--- src/rtl/spram_arbiter.sv ---
// spram_arbiter
//   Shares one single-port SPRAM frame store between two requesters. The SPI
//   writer stores light words. The LED-driver reader fetches them. After reset
//   the block zero-fills the memory. It then grants word accesses round-robin.
//
// Ports
//   clk, reset_n          clock (rising edge); asynchronous active-low reset
//   wr_req/wr_addr/wr_data write request with its address and data
//   wr_ack                pulse: the write is being performed this cycle
//   rd_req/rd_addr        read request with its address
//   rd_ack                pulse: the read address is on the SPRAM this cycle
//   rd_data/rd_valid      registered read word and its one-cycle strobe
//   busy                  high while the memory is being cleared
//   ram_addr/ram_di/ram_we/ram_do  SPRAM pins (ram_do is registered in the SPRAM)
//   dbg_state             current FSM state, for observation only
//
// Handshake: each req is a level. The requester holds req, addr and data
// stable until it sees its ack pulse for one cycle. It must drop or change
// req on the clock edge that ends the ack cycle. A request that drops before
// it is acked is not serviced. While busy is high, requests are ignored.
module spram_arbiter #(
  parameter int AW             = 14,
  parameter int DW             = 16,
  parameter int CLEAR_ON_RESET = 1,
  parameter int CLEAR_WORDS    = 16384
) (
  input  logic          clk,
  input  logic          reset_n,
  input  logic          wr_req,
  input  logic [AW-1:0] wr_addr,
  input  logic [DW-1:0] wr_data,
  output logic          wr_ack,
  input  logic          rd_req,
  input  logic [AW-1:0] rd_addr,
  output logic          rd_ack,
  output logic [DW-1:0] rd_data,
  output logic          rd_valid,
  output logic          busy,
  output logic [AW-1:0] ram_addr,
  output logic [DW-1:0] ram_di,
  output logic          ram_we,
  input  logic [DW-1:0] ram_do,
  output logic [2:0]    dbg_state
);

  typedef enum logic [2:0] {
    S_CLEAR = 3'd0,
    S_IDLE  = 3'd1,
    S_WRITE = 3'd2,
    S_READ  = 3'd3,
    S_RDATA = 3'd4
  } state_t;

  localparam state_t RESET_STATE = (CLEAR_ON_RESET != 0) ? S_CLEAR : S_IDLE;

  // One extra bit so the counter can reach CLEAR_WORDS, which may equal 2**AW.
  localparam int            CW      = AW + 1;
  localparam logic [CW-1:0] CLR_END = CW'(CLEAR_WORDS);

  localparam logic G_WR = 1'b0;
  localparam logic G_RD = 1'b1;

  state_t        state, state_next;
  logic [CW-1:0] clr_cnt;
  logic          clr_done;
  logic          last_grant;
  logic          grant_wr, grant_rd;

  always_ff @(posedge clk or negedge reset_n) begin
    if (!reset_n) state <= RESET_STATE;
    else          state <= state_next;
  end

  always_comb begin
    state_next = state;
    grant_wr   = 1'b0;
    grant_rd   = 1'b0;
    clr_done   = (clr_cnt == CLR_END);
    case (state)
      S_CLEAR: if (clr_done) state_next = S_IDLE;
      S_IDLE: begin
        // On a tie, the side that did not win last time is served.
        if (wr_req && (!rd_req || last_grant == G_RD)) begin
          grant_wr   = 1'b1;
          state_next = S_WRITE;
        end else if (rd_req) begin
          grant_rd   = 1'b1;
          state_next = S_READ;
        end
      end
      S_WRITE: state_next = S_IDLE;
      S_READ:  state_next = S_RDATA;
      S_RDATA: state_next = S_IDLE;
      default: state_next = S_IDLE;
    endcase
  end

  assign wr_ack    = (state == S_WRITE);
  assign rd_ack    = (state == S_READ);
  assign busy      = (state == S_CLEAR);
  assign dbg_state = state;

  // The SPRAM pins are registered. A grant taken in IDLE puts address, data and
  // write enable on the pins for the following WRITE/READ cycle. clr_cnt counts
  // the words already issued. The exit edge is therefore the edge after the last
  // clear write.
  always_ff @(posedge clk or negedge reset_n) begin
    if (!reset_n) begin
      ram_addr   <= '0;
      ram_di     <= '0;
      ram_we     <= 1'b0;
      clr_cnt    <= '0;
      last_grant <= G_RD;
      rd_data    <= '0;
      rd_valid   <= 1'b0;
    end else begin
      ram_we <= 1'b0;
      case (state)
        S_CLEAR: begin
          if (!clr_done) begin
            ram_we   <= 1'b1;
            ram_addr <= clr_cnt[AW-1:0];
            ram_di   <= '0;
            clr_cnt  <= clr_cnt + CW'(1);
          end
        end
        S_IDLE: begin
          if (grant_wr) begin
            ram_addr <= wr_addr;
            ram_di   <= wr_data;
            ram_we   <= 1'b1;
          end else if (grant_rd) begin
            ram_addr <= rd_addr;
          end
        end
        default: ;
      endcase

      if (grant_wr)      last_grant <= G_WR;
      else if (grant_rd) last_grant <= G_RD;

      rd_valid <= (state == S_RDATA);
      if (state == S_RDATA) rd_data <= ram_do;
    end
  end

endmodule
--- config.mk ---
export PLATFORM = ihp-sg13g2
export DESIGN_NAME = spram_arbiter
export DESIGN_NICKNAME = d
export VERILOG_FILES = /design/src/rtl/spram_arbiter.sv
export SDC_FILE = /design/constraint.sdc
export NUM_CORES = 1
export LEC_CHECK = 0
export ABC_AREA = 1
export BUFFER_PORTS_ARGS = -buffer_cell sg13g2_buf_1
export CAP_MARGIN = 20
export CELL_PAD_IN_SITES_DETAIL_PLACEMENT = 1
export CELL_PAD_IN_SITES_GLOBAL_PLACEMENT = 2
export CORE_MARGIN = 30
export CORE_UTILIZATION = 32
export CTS_CLUSTER_DIAMETER = 200
export CTS_CLUSTER_SIZE = 8
export DETAILED_ROUTE_END_ITERATION = 12
export GPL_TIMING_DRIVEN = 0
export PLACE_DENSITY_LB_ADDON = 0.1
export SLEW_MARGIN = 25
export SYNTH_ARGS = -nofsm -noshare
export SYNTH_HDL_FRONTEND = slang
export SYNTH_SLANG_ARGS = --single-unit
export TNS_END_PERCENT = 1
--- constraint.sdc ---
create_clock -name clk -period 1.29 [get_ports clk]
set_input_delay 0.258 -clock clk [delete_from_list [all_inputs] [get_ports clk]]
set_output_delay 0.258 -clock clk [all_outputs]
set_load 0.02 [all_outputs]
Word level (Yosys, flattened, before mapping)
Cells that the tools add are included.
{"block": "word_totals", "register_bits": 67, "input_bits": 64, "out_inout_bits": 54, "word_cells": 51}
{"block": "classes", "n_addsub": 1, "eq_ne": 10, "muxes": 21, "n_bitwise": 1, "reduce_logical": 10}
{"cell": "$mux 14", "n": 3}
{"cell": "$mux 16", "n": 2}
{"cell": "$pmux 16 s2", "n": 1}
{"cell": "$pmux 14 s2", "n": 1}
{"cell": "$add 15x1->15 const B", "n": 1}
{"cell": "$eq 15x15->1 const B", "n": 1}
{"cell": "$mux 1", "n": 9}
{"cell": "$mux 3", "n": 3}
{"cell": "$pmux 3 s3", "n": 1}
{"cell": "$eq 3x2->1 const B", "n": 2}
{"cell": "$ne 3x3->1 const B", "n": 2}
{"cell": "$reduce_and 3->1", "n": 2}
{"cell": "$ne 2x2->1 const B", "n": 2}
{"cell": "$reduce_and 2->1", "n": 2}
{"cell": "$reduce_bool 2->1", "n": 2}
{"cell": "$eq 3x1->1 const B", "n": 1}
{"cell": "$eq 3x3->1 const B", "n": 1}
{"cell": "$logic_not 3->1", "n": 1}
{"cell": "$ne 2x1->1 const B", "n": 1}
{"cell": "$pmux 1 s2", "n": 1}
{"cell": "$logic_and 1x1->1", "n": 1}
{"cell": "$logic_not 1->1", "n": 1}
{"cell": "$logic_or 1x1->1", "n": 1}
{"cell": "$not 1->1", "n": 1}

Longest topological paths before layout
Gate-level depths: netlist (run 1).
{"block": "depth", "depth_word": 8, "mapped_depth": 9, "ltp_nobuf": 9}

Worst setup path before layout (run 1)
No wires, ideal clock.
{"block": "synth_path", "path_type": "register to register", "from": "register state[0], in the netlist dbg_state[0]", "to": "register ram_addr[10]", "setup_time_ns": 0.125, "arrival_ns": 0.944, "required_time_ns": 1.165, "path_slack_ns": 0.221, "path_stages_with_launch": 8, "n_path_buf": 2, "synth_period_minus_slack_ns": 1.069, "cell_sequence": "dfrbpq_1 > nand2_1 > nor2_2 > buf_4 > o21ai_1 > nand2_2 > buf_4 > a21oi_1"}
{"block": "synth_via", "elab_chain_cells": 4, "elab_cells_between_ends": 10, "cone_classes": "3 x eq/ne; 4 x mux; 3 x reduce/logical"}
{"element": "from (decl)", "line": "63", "source": "state_t state, state_next;"}
{"element": "from (signal assigned)", "line": "71", "source": "else state <= state_next;"}
{"element": "$eq 3x1->1", "line": "79, 118"}
{"element": "$mux 1", "line": "79", "source": "case (state)"}
{"element": "$ne 3x3->1 (no source line) or $mux 14 (tied branches)"}
{"element": "$reduce_and 3->1 (no source line) or $pmux 14 s2 (tied branches)"}
{"element": "to (signal assigned)", "line": "122", "source": "ram_addr <= clr_cnt[AW-1:0];"}
{"element": "to (signal assigned)", "line": "129", "source": "ram_addr <= wr_addr;"}
{"element": "to (signal assigned)", "line": "133", "source": "ram_addr <= rd_addr;"}
{"element": "to (decl)", "line": "39", "source": "output logic [AW-1:0] ram_addr,"}
Several ways; a longest one is shown, not always the timed one.
A chain may end at the register's enable or synchronous reset.

Final worst setup path (run 1)
{"block": "layout_path", "from": "register state[2], in the netlist dbg_state[2]", "to": "register ram_addr[7]"}
The elaborated chain is that of the path after synthesis.

==> results.md, run 1 <==
- The count of nets after finishing is 545.
- The count of buffers added on input and output ports is 117.
- Of the available clock period, the critical path in the final layout requires 0.945.
- The fill cell instance count of the final layout is 1184.
- The worst hold slack is 95.4 ps.
- The tree is rooted in a buf_4.
- The die extent in x is 191 um.
- The most used flip-flop cell after synthesis is dfrbpq_1.
- The initial core utilization is 0.327.
- The number of hold violations in the final report is 0.
- The sequential area share after synthesis is 0.601.
- Setup slack on the worst reg-to-reg path comes out at 70 ps.
- Across the placement rows, the number of tap cells is 0.
- Counting along the longest clock path gives a buffer depth of 2.
- TritonCTS built the clock tree.
- The design internal power is 6.53 mW.
- After the first detailed-routing iteration, the DRC count stood at 83.
- The area taken by multi-input logic gates is 1840 sq um.
- Setup repair after global routing could not meet its margin everywhere.
- In this run the most critical hold path is launched from wr_data[9].
- In this run the count of I/O pins placed on the die edge is 118.
- The switching fraction of total power is 0.317.
- In this run the critical register-to-register path is captured at ram_addr[7].
- The detailed router placed 2656 vias in this run.
- The largest net degree at the start of global routing is 17.
- The netlist uses 27 different library cells.
- Counting flops and latches in the post-synthesis netlist gives 67.
- The slew at the pin with the worst max-slew slack is 270 ps.
- The routed design has 16100 um of wire.
- The wire length per cell is 32.7 um.
- The highest-utilization routing layer at the global route stage is Metal2.
- The CTS sink count is 67.
- In this run the power spent charging and discharging nets is 3.04 mW.
- The antenna cell count is 0.
- The worst path arrival time is 1420 ps.
- Across every metal layer, demand over resource in global routing totals 0.0586.
- After global routing the overflow that remains totals 0.
- Of the cells placed in the final design, the portion with a size suffix greater than 1 is 0.175.
- For this block, wires on Metal2 add up to 8250 um.
- The number of design rule violations left after detail routing is 0.
- Synthesis produced 294 cells.
- The post-detailed-placement cell area is 6480 sq um.
- The Metal4 wire length is 178 um.
- The worst setup path is captured at a flip-flop.
- Clock latency on the worst-skew pair, taken at its later pin, is 330 ps.
- The initial antenna violation count is 0.
- The area of all sequential standard cells is 3300 sq um.
- The maximum operating frequency is 820 MHz.
- The largest clock skew in the final design is 4.82 ps.
- The final reports fail on fanout limit.
- The worst min-delay path class is in2reg.
- The standard-cell row count is 34.
- The die footprint is 36300 sq um.
- The flow ran to the end, but the final reports show violations.
- The Metal3 wire length is 7640 um.
- Detailed placement finished with a half-perimeter wire length of 13000 um.
- The first detailed-routing pass ran for 4 iterations.
- The final core area utilization is 0.440.
- The worst path in the final design needs a cycle of 1220 ps, including I/O delays and setup.
- For this run, the number of Yosys warnings is 1.
- The number of maximum-capacitance constraint violations is 0.
- The analysis attributes to cell leakage a power of 581 nW.
- The number of max-fanout violations in the final report was 1.
- The Metal3 layer usage reported by global route is 0.0995.
- In the synthesized netlist, the cells that appear most often are dfrbpq_1 (67), inv_1 (36), nor2_1 (32), nand3_1 (24), o21ai_1 (22).
- Setup violations remaining at the end of the flow were counted as 0.
- The share of total power dissipated in the clock network is 0.168.
- The H-tree depth reported by CTS is 4.
- The cell type with the highest aggregate area in the netlist is dfrbpq_1.
- In the global route stage, Metal4 resource usage came out at 0.
- The average size of a mapped cell is 18.6 sq um.
- The count of nets left with antenna violations once routing finished came out at 0.
- In this run the power density over the cells is 1300 nW/um^2.
- After clock tree synthesis, the clock-pin slew on the worst setup and hold paths is 40 ps.
- The number of buffers created by CTS is 17.
- The first-pass GRT wire length is 22500 um.
- The share of Yosys cell area claimed by the top area cell type is 0.601.
- The total area inside the core boundary comes to 16700 sq um.
- STA puts the critical path data required time at 1490 ps.
- The startpoint identified for the worst register-to-register timing path is dbg_state[2].
- The maximum ir drop on the vdd rail is 10.5 mV.
- The number of pins exceeding their max-slew limit in the final report is 0.
- The largest fanout on the critical path is 8.
- The routability-driven placement congestion ratio is 0.562.
- The number of global-route vias before repair is 2933.
- Compared with the post-synthesis result, the final layout area differs by 34.7%.
- The most frequently used cell type in the post-synthesis netlist is dfrbpq_1.
- Dividing the detail-routed via count by the number of cells gives 5.40.
- The proportion of power drawn by combinational gates is 0.375.
- The combined area of all synthesized cells is 5460 sq um.
- The worst setup path is launched from a flip-flop.
- The worst register-to-register path has a depth of 11.
- With fillers left out, the area of the finished cells amounts to 7360 sq um.
- The critical setup path kind is reg2reg.
- The hold path depth is 3.
- Sorting the synthesized cells by area gives the leading types as dfrbpq_1 (60%), mux2_1 (5.3%), nor2_1 (4.3%).
- Headroom to the max-slew limit came out at 0.892.
- Of the total power, registers draw 0.458.
- The net count after synthesis is 358.
- The sink of the worst hold path is ram_di[9].
- The die height is 191 um.
- The Metal2 usage is 0.139.
-- stage by stage --
stage / setup slack [ps] / setup TNS (ps) / cells / power [mW]
after global routing: -42.7 / -141 / 492 / 10.2
after CTS: 0.345 / 0 / 471 / 9.34
final: 70.8 / 0 / 492 / 9.57
after global placement: -962 / -62880 / 411 / 7.32
after floorplan: 221 / 0 / 294 / 6.19
after detailed placement: -495 / -7570 / 435 / 7.48
-- sequential cells by signal (all words and copies together) (netlist names) --
register	flops
ram_di	16
rd_data	16
rd_valid	1
ram_we	1
clr_cnt	15
ram_addr	14
dbg_state	3
last_grant	1
-- worst max-delay path, cell delays in order (launching register included) --
cell and delay [ps]:
dfrbpq_2 200, inv_4 30, nand2_2 60, nor2_2 100, buf_8 100, buf_8 70, o21ai_1 80, nand2_2 80
buf_8 90, buf_2 70, nand4_1 140, o21ai_1 70
-- area by class of cell --
| cell class | count | area share |
|---|---|---|
| buffer | 12 | 0.0187 |
| clock buffer | 17 | 0.0533 |
| clock inverter | 13 | 0.00962 |
| inverter | 43 | 0.0370 |
| multi-input combinational | 171 | 0.250 |
| sequential | 67 | 0.448 |
| timing repair buffer | 169 | 0.183 |
-- repair_timing --
item,in CTS,in global routing
setup buffers,7,21
hold buffers,0,0
resized for setup,24,36
pin swaps,7,15
endpoints found under the setup margin,43,33
-- how the worst max path moves through the flow --
stage,from,end,slack (ps),cells past startpoint
finish,dbg_state[2],ram_addr[7],70,11
global placement,reset_n,rd_data[0],-960,1
CTS,clr_cnt[5],ram_addr[11],0.3,11
floorplan,dbg_state[0],ram_addr[10],220,7
global route,clr_cnt[4],clr_cnt[13],-40,9
detailed placement,dbg_state[2],ram_addr[10],-490,12
-- power groups by stage --
stage	sequential, mW	combinational (mW)	clock (mW)
6_report	4.38	3.59	1.60
5_1_grt	4.45	3.98	1.73
4_1_cts	4.37	3.34	1.64
3_5_place_dp	4.38	3.10	0
3_3_place_gp	4.38	2.94	0
2_1_floorplan	4.78	1.41	0
-- placed cells by master (no fill, tap or decap), drive strengths merged --
| cell type | instances |
|---|---|
| buf | 198 |
| dfrbpq | 67 |
| inv | 56 |
| nor2 | 35 |
| nand3 | 24 |
| o21ai | 22 |
| nand2 | 17 |
| mux2 | 16 |
| a21oi | 16 |
| xnor2 | 11 |
| a221oi | 11 |
| nand4 | 5 |
| nor3 | 5 |
| nor2b | 3 |
| a22oi | 2 |
| nand2b | 2 |
| nor4 | 1 |
| a21o | 1 |
-- logic make-up (layout without fill, tap and decap cells) --
| family | after synthesis | in the layout | share of synthesized area |
|---|---|---|---|
| compound gates | 52 | 52 | 0.0997 |
| mux | 16 | 16 | 0.0532 |
| xor+xnor | 11 | 11 | 0.0292 |
| flops | 67 | 67 | 0.601 |
| simple gates | 92 | 92 | 0.146 |
| buf+inv | 56 | 254 | 0.0708 |
-- layer usage --
metal   share of wire  up-vias
Metal5        0.00056        -
Metal4          0.011        5
Metal3           0.48       31
Metal2           0.51     1198
Metal1              -     1422
No activity file was read; power rests on OpenSTA's default activity.
==> run 2: changes to the inputs <==
ABC_AREA = default   (was 1)
CORE_UTILIZATION = 35   (was 32)
==> run 2 against run 1 <==
- the flow still finishes with violations (fanout limit)
- highest routed layer is now Metal4
- final cell count is 17% lower
- global-route usage is 0.43 points lower
- area after synthesis is 2.0% higher
==> results.md, run 2 <==
- The flow ran to the end, but the final reports show violations.
- The checks that failed: fanout limit.
- The number of pins exceeding their max-slew limit in the final report was 0.
- At the end of routability-driven placement, the weighted congestion stood at 0.543.
- Setup repair after global routing could not meet its margin everywhere.
- The count of buffering cells on the critical path with inverters included is 4.
- The library cell used most frequently in the layout, excluding fill and tap cells, is buf_1.
- The worst hold path was traced through 2 stages.
- The critical path is of the reg2reg type.
- The number of hold violations in the final report is 0.
- In the global route stage, overall resource usage came out at 0.0543.
- The worst hold slack is 109 ps.
- The net count after synthesis is 296.
- Clock tree synthesis inserted a total of 17 buffers.
- The first detailed-routing pass ran for 4 iterations.
- For this run, the number of Yosys warnings is 1.
- The total overflow left after global routing is 0.
- Counting every sink on the clock net gives 67.
- The final core area utilization is 0.467.
- The largest registers in the layout are ram_di: 16 flops, rd_data: 16 flops, clr_cnt: 15 flops.
- The final worst-path cycle share is 0.985.
- The reg2reg setup slack is 20 ps.
- The clock-pin slew on the worst setup and hold paths is 30 ps.
- The number of maximum-capacitance constraint violations is 0.
- The number of max-fanout violations in the final report is 1.
- Synthesis produced a netlist whose cell count is 232.
- For this run, the post-layout net count is 461.
- The static power due to leakage is 534 nW.
- TritonCTS built the clock tree.
- The count of nets left with antenna violations once routing finished came out at 0.
- Data on the critical path is required at its endpoint by 1500 ps.
- The clock passes through at most 2 buffers.
- The largest clock skew in the final design is 6.38 ps.
- For the final routed database, the setup TNS stands at 0 ps.
- The main flop type after synthesis is dfrbpq_1.
- The final instance count without filler cells is 408.
- The end of the worst register-to-register path is ram_addr[11].
- The number of cells on the worst reg-to-reg path is 9.
- In this run the tightest slew margin relative to its limit is 0.907.
- The fraction of final layout cells sized beyond drive strength 1 is 0.132.
- On the critical path, the stage with the largest delay is an instance of dfrbpq_2.
- The number of global-route vias before repair is 2611.
- Grouping stages by cell kind, the critical path spends the most delay in buffers and inverters.
- OpenSTA, run right after detailed placement, puts the worst setup slack at -435 ps.
- The total half-perimeter wirelength after legalization and detailed placement is 11100 um.
- The count of buffers from port buffering is 117.
- The cell that appears most often on the critical path is buf_16.
- The starting DRC count in detailed routing is 50.
- The first global-routing pass estimated 19700 um of wire.
- The cell area that synthesis handed to floorplanning was 5570 sq um.
- The fill cell instance count of the final layout is 1037.
- For this configuration, the core starts out at a cell density of 0.355.
- The endpoint type of the worst setup path is a flip-flop.
- The average size of a mapped cell is 24.0 sq um.
- The source of the worst hold timing path is ram_do[2].
- The number of placed cells counting well taps is 367.
- The register bit total from synthesis is 67.
- The area overhead of the layout relative to synthesis is 31.5%.
- The sink of the worst hold path is rd_data[2].
- The standard-cell row count is 33.
- The synthesized netlist contains 25 unique library cells.
- The worst setup path is launched from a flip-flop.
- The number of tapcells is 0.
- The share of the Yosys chip area taken by registers is 0.589.
- Across the VDD grid, the largest voltage drop is 5.49 mV.
- By count the netlist is led by mux2_1 (74), dfrbpq_1 (67), and2_1 (21), xnor2_1 (9), nand2_1 (8).
- The initial antenna violation count is 0.
- The post-layout minimum cycle time is 1270 ps.
- The H-tree depth reported by CTS is 4.
- 0 antenna diodes ended up in the layout.
- The total length of routed wires is 13700 um.
- In this run the worst path has a maximum fanout of 8.
- The worst path arrival time is 1490 ps.
- The launch point of the worst reg-to-reg path is clr_cnt[11].
- Dividing the detail-routed via count by the number of cells gives 5.43.
- The share of Yosys cell area claimed by the top area cell type is 0.589.
- CTS placed an instance of buf_4 at the clock tree root.
- mux2_1 is the most common cell in the netlist.
- The area inside the core boundary is 15700 sq um.
- The number of hold buffers added after CTS was 0.
- At the later pin of the worst-skew pair, clock insertion delay measures 340 ps.
- The worst setup margin is 19.7 ps.
- During I/O placement, the number of pins put on the boundary was 118.
- Across all layers, the routed design uses 2214 vias.
- The floorplan step defined a die boundary enclosing 34700 sq um.
- In the layout the commonest cells are buf_1 (139), mux2_1 (74), dfrbpq_1 (58).
- The number of design rule violations left after detail routing is 0.
- The maximum operating frequency is 787 MHz.
- The wire length per cell is 33.5 um.
- The die extent in x is 186 um.
- Yosys attributes the largest share of cell area to dfrbpq_1 (59%), mux2_1 (24%), and2_1 (3.4%).
- Setup violations remaining at the end of the flow were counted as 0.
- Walking the worst path, the cells encountered are nor4_2 > nand3_1 > o21ai_1 > buf_2 > and2_1 > buf_8 > buf_16 > buf_16 > mux2_1.
- The cell type with the highest aggregate area in the netlist is dfrbpq_1.
- The total power density per cell area is 618 nW/um^2.
- In this run the vertical extent of the chip is 186 um.
- Entering global routing, the biggest net connects 17 pins.
- The worst min-delay path class is in2reg.
- In this design, the stage delay of the slowest critical-path cell is 200 ps.
- The slew at the pin with the worst max-slew slack is 234 ps.
[run 2: changes by cell type after synthesis, moves of 4 or more]
| cell | change |
|---|---|
| nor4_1 | +4 |
| buf_2 | -4 |
| inv_2 | -6 |
| nand2_1 | -6 |
| nand3_1 | -20 |
| xor2_1 | +6 |
| a21oi_1 | -14 |
| and2_1 | +21 |
| mux2_1 | +58 |
| inv_1 | -29 |
| nor2_1 | -28 |
| a221oi_1 | -11 |
| o21ai_1 | -19 |
[run 2: cell families after synthesis]
group	count (synthesis)	share of synthesized area
multiplexers	74	0.241
AND/OR/NAND/NOR	53	0.0899
flip-flops	67	0.589
buffers and inverters	18	0.0319
AO/OA/AOI/OAI	5	0.00912
XOR/XNOR	15	0.0391
[run 2: repair_timing]
item	CTS	global route
pin swaps	5	3
setup buffers	8	4
endpoints found under the setup margin	41	40
resized for setup	28	10
[run 2: area by class of cell]
type	count	area, sq um	area share
Timing Repair Buffer	147	1190	0.163
Clock inverter	13	70.8	0.00966
Sequential cell	67	3300	0.450
Buffer	10	174	0.0238
Inverter	7	38.1	0.00520
Clock buffer	17	392	0.0535
Multi-Input combinational cell	147	2160	0.295
[run 2: worst max-delay path by stage]
| stage | startpoint | slack (ps) | endpoint | depth (start not counted) |
|---|---|---|---|---|
| 2_1_floorplan | dbg_state[2] | 2 | clr_cnt[10] | 5 |
| 5_1_grt | clr_cnt[11] | -80 | ram_addr[10] | 9 |
| 4_1_cts | clr_cnt[11] | -7 | ram_addr[11] | 9 |
| 6_report | clr_cnt[11] | 20 | ram_addr[11] | 9 |
| 3_5_place_dp | wr_req | -440 | ram_addr[8] | 8 |
| 3_3_place_gp | reset_n | -890 | ram_addr[5] | 1 |
[run 2: per-stage QoR]
step,total power [mW],instance area [sq um]
after floorplan,2.88,5570
after global placement,2.98,6420
after detailed placement,2.99,6550
after CTS,4.58,7240
after global routing,4.69,7330
final,4.53,7330
[run 2: power breakdown]
part / total, mW / internal [mW] / switching (mW)
Sequential: 2.80 / 2.79 / 0.00678
Combinational: 0.161 / 0.0753 / 0.0858
Clock: 1.57 / 0.964 / 0.608
[run 2: worst reg2reg max path: cells and delay by family, from the launching register on]
kind | cells | stage delay (ps)
AOI/OAI and AO/OA | 1 | 100
buffers and inverters | 4 | 340
DFF | 1 | 200
muxes | 1 | 160
and+or+nand+nor | 3 | 350
[run 2: per-layer routing]
layer	track usage	up-vias	part of all wire	routed length, um
Metal1	-	1198	-	-
Metal2	0.125	1008	0.51	7030
Metal3	0.0955	8	0.48	6620
Metal5	0	-	0	0
Metal4	0	0	0.00095	13
==> run 3: changes to the inputs <==
MAX_ROUTING_LAYER = Metal4   (was default)
SKIP_CTS_REPAIR_TIMING = 1   (was default)
==> run 3 against run 2 <==
- the flow still finishes with violations (fanout limit)
- total power hardly changed
- non-clock buffer count grew 14
- utilization is 0.40 points higher
- design area grew 0.87%
- clock power hardly changed
- fmax barely moved
- hold slack is essentially flat
- routed wire length increased by 1.8%
- first-iteration DRC count up 26%
- clock-buffer cell count unchanged
==> results.md, run 3 (synthesis results as in run 2) <==
- The number of hold violations in the final report is 0.
- Setup repair after global routing could not meet its margin everywhere.
- The clock root buffer is buf_4.
- The number of buffers created by CTS is 17.
- 0 antenna diodes ended up in the layout.
- The total power density per cell area is 613 nW/um^2.
- The total length of routed wires is 13900 um.
- The die is 186 um tall.
- The worst register-to-register path ends at ram_addr[1].
- Leaving out fill and tap cells, the most frequent cells in the layout are buf_1 (153), mux2_1 (74), dfrbpq_1 (56).
- The endpoint type of the worst setup path is a flip-flop.
- The total half-perimeter wirelength after legalization and detailed placement is 11100 um.
- The worst register-to-register path has a setup slack of 20 ps.
- The critical setup path kind is reg2reg.
- The die extent in x is 186 um.
- The routability-driven placement congestion ratio is 0.676.
- After clock tree synthesis, the clock-pin slew on the worst setup and hold paths is 30 ps.
- The die covers 34700 sq um.
- The number of max-fanout violations in the final report is 1.
- The commonest non-fill, non-tap cell in the layout is buf_1.
- Headroom to the max-slew limit came out at 0.906.
- The number of pins exceeding their max-slew limit in the final report is 0.
- The worst-skew pair later-pin latency is 340 ps.
- After detailed routing, the number of vias per cell comes to 5.39.
- The tightest hold path in the finished design has a slack of 109 ps.
- The global-route total usage across every layer is 0.0744.
- On the critical path, the stage with the largest delay is an instance of dfrbpq_1.
- The maximum ir drop on the vdd rail is 4.81 mV.
- The area inside the core boundary is 15700 sq um.
- Of all nets on the critical path, the largest fanout is 6.
- The final reports fail on fanout limit.
- The clock tree synthesis step divided the H-tree into 4 levels.
- The largest clock skew in the final design is 6.84 ps.
- The fraction of final layout cells sized beyond drive strength 1 is 0.133.
- The setup TNS is 0 ps.
- STA puts the critical path data required time at 1510 ps.
- The tool flagged a number of max-cap violations equal to 0.
- The number of cells on the worst reg-to-reg path is 9.
- The flow ran to the end, but the final reports show violations.
- The number of detailed-route iterations in the first pass is 4.
- In this run the remaining antenna-violating nets after routing total 0.
- At the worst endpoint, the arrival time is 1490 ps.
- The first global-routing pass estimated 19400 um of wire.
- The number of global-route vias before repair came to 2569.
- Traced cell by cell, the critical path runs through nor4_2 > nand2_1 > o21ai_1 > buf_2 > and2_1 > buf_8 > buf_1 > buf_1 > mux2_1.
- The largest registers in the layout are ram_di: 16 flops, rd_data: 16 flops, clr_cnt: 15 flops.
- The slew at the pin with the worst max-slew slack is 236 ps.
- The design draws 4.53 mW.
- The number of top-level pins is 118.
- The standard-cell row count is 33.
- The worst min-delay path class is in2reg.
- The initial core utilization is 0.355.
- The initial antenna violation count is 0.
- The number of buffers and inverters on the critical path is 4.
- The maximum operating frequency is 787 MHz.
- Across the placement rows, the number of tap cells is 0.
- The largest incremental delay on the critical path is 230 ps.
- Entering global routing, the biggest net connects 17 pins.
- The area growth from synthesis to layout is 32.7%.
- The number of design rule violations left after detail routing is 0.
- The launch point of the worst reg-to-reg path is clr_cnt[5].
- In the finished design, the share of the clock period the worst path needs comes to 0.985.
- The leftover overflow at the end of global routing is 0.
- The static power due to leakage is 530 nW.
- The wire length per cell is 33.0 um.
- The kind of cell adding the most delay to the critical path is buffers and inverters.
- In this run the tool buffered the top-level ports with 117 buffer cells.
- The routed layout has 2274 vias.
- Following the worst setup path forward leads to its endpoint at ram_addr[1].
- The post-layout minimum cycle time is 1270 ps.
- The kind of start point of the critical path is a flip-flop.
- The final count of negative-setup-slack endpoints is 0.
- The TritonCTS clock tree is done.
- The start point of the critical path is clr_cnt[5].
- The starting DRC count in detailed routing is 63.
- In this run the number of cells on the critical path is 9.
- The final layout contains 475 nets.
- The CTS sink count is 67.
- The critical path's most frequent cell is buf_1.
- The deepest clock path buffer count is 2.
-- run 3: cell count changes in the layout (fill, tap and decap cells not counted), sizes merged --
cell and change:
buf +14
-- run 3: worst min path at each step --
stage | slack, ps | to | cells past startpoint | startpoint
after detailed placement | 270 | clr_cnt[14] | 1 | clr_cnt[14]
after CTS | 90 | rd_data[2] | 2 | ram_do[2]
after global placement | 270 | clr_cnt[14] | 1 | clr_cnt[14]
after floorplan | 260 | clr_cnt[14] | 1 | clr_cnt[14]
final | 110 | rd_data[2] | 2 | ram_do[2]
after global routing | 70 | rd_data[10] | 2 | ram_do[10]
-- run 3: through the flow --
step | std cells | area [sq um] | worst slack (ps) | util
finish | 422 | 7390 | 19.5 | 0.471
global route | 422 | 7390 | -79.4 | 0.471
CTS | 397 | 7010 | -436 | 0.447
detailed placement | 367 | 6550 | -435 | 0.418
global placement | 349 | 6420 | -886 | 0.409
floorplan | 232 | 5570 | 1.52 | -
-- run 3: area by class of cell --
cell class              count  area (sq um)
fillers                  1040          8300
multi-input cells         147          2160
plain buffers              11           178
inverters                   7          38.1
clock buffers              17           392
repair buffers            160          1250
clock inverters            13          70.8
flip-flops and latches     67          3300
-- run 3: routing by layer --
| metal | wire (um) | part of all wire | global-route usage | vias up |
|---|---|---|---|---|
| Metal2 | 7290 | 0.52 | 0.124 | 1043 |
| Metal4 | 9 | 0.00065 | 0 | 0 |
| Metal1 | - | - | - | 1227 |
| Metal3 | 6610 | 0.48 | 0.0936 | 4 |
| Metal5 | 0 | 0 | - | - |
-- run 3: power by group --
group / switching, mW / internal (mW)
clock: 0.607 / 0.964
combinational: 0.0853 / 0.0761
sequential: 0.00674 / 2.79
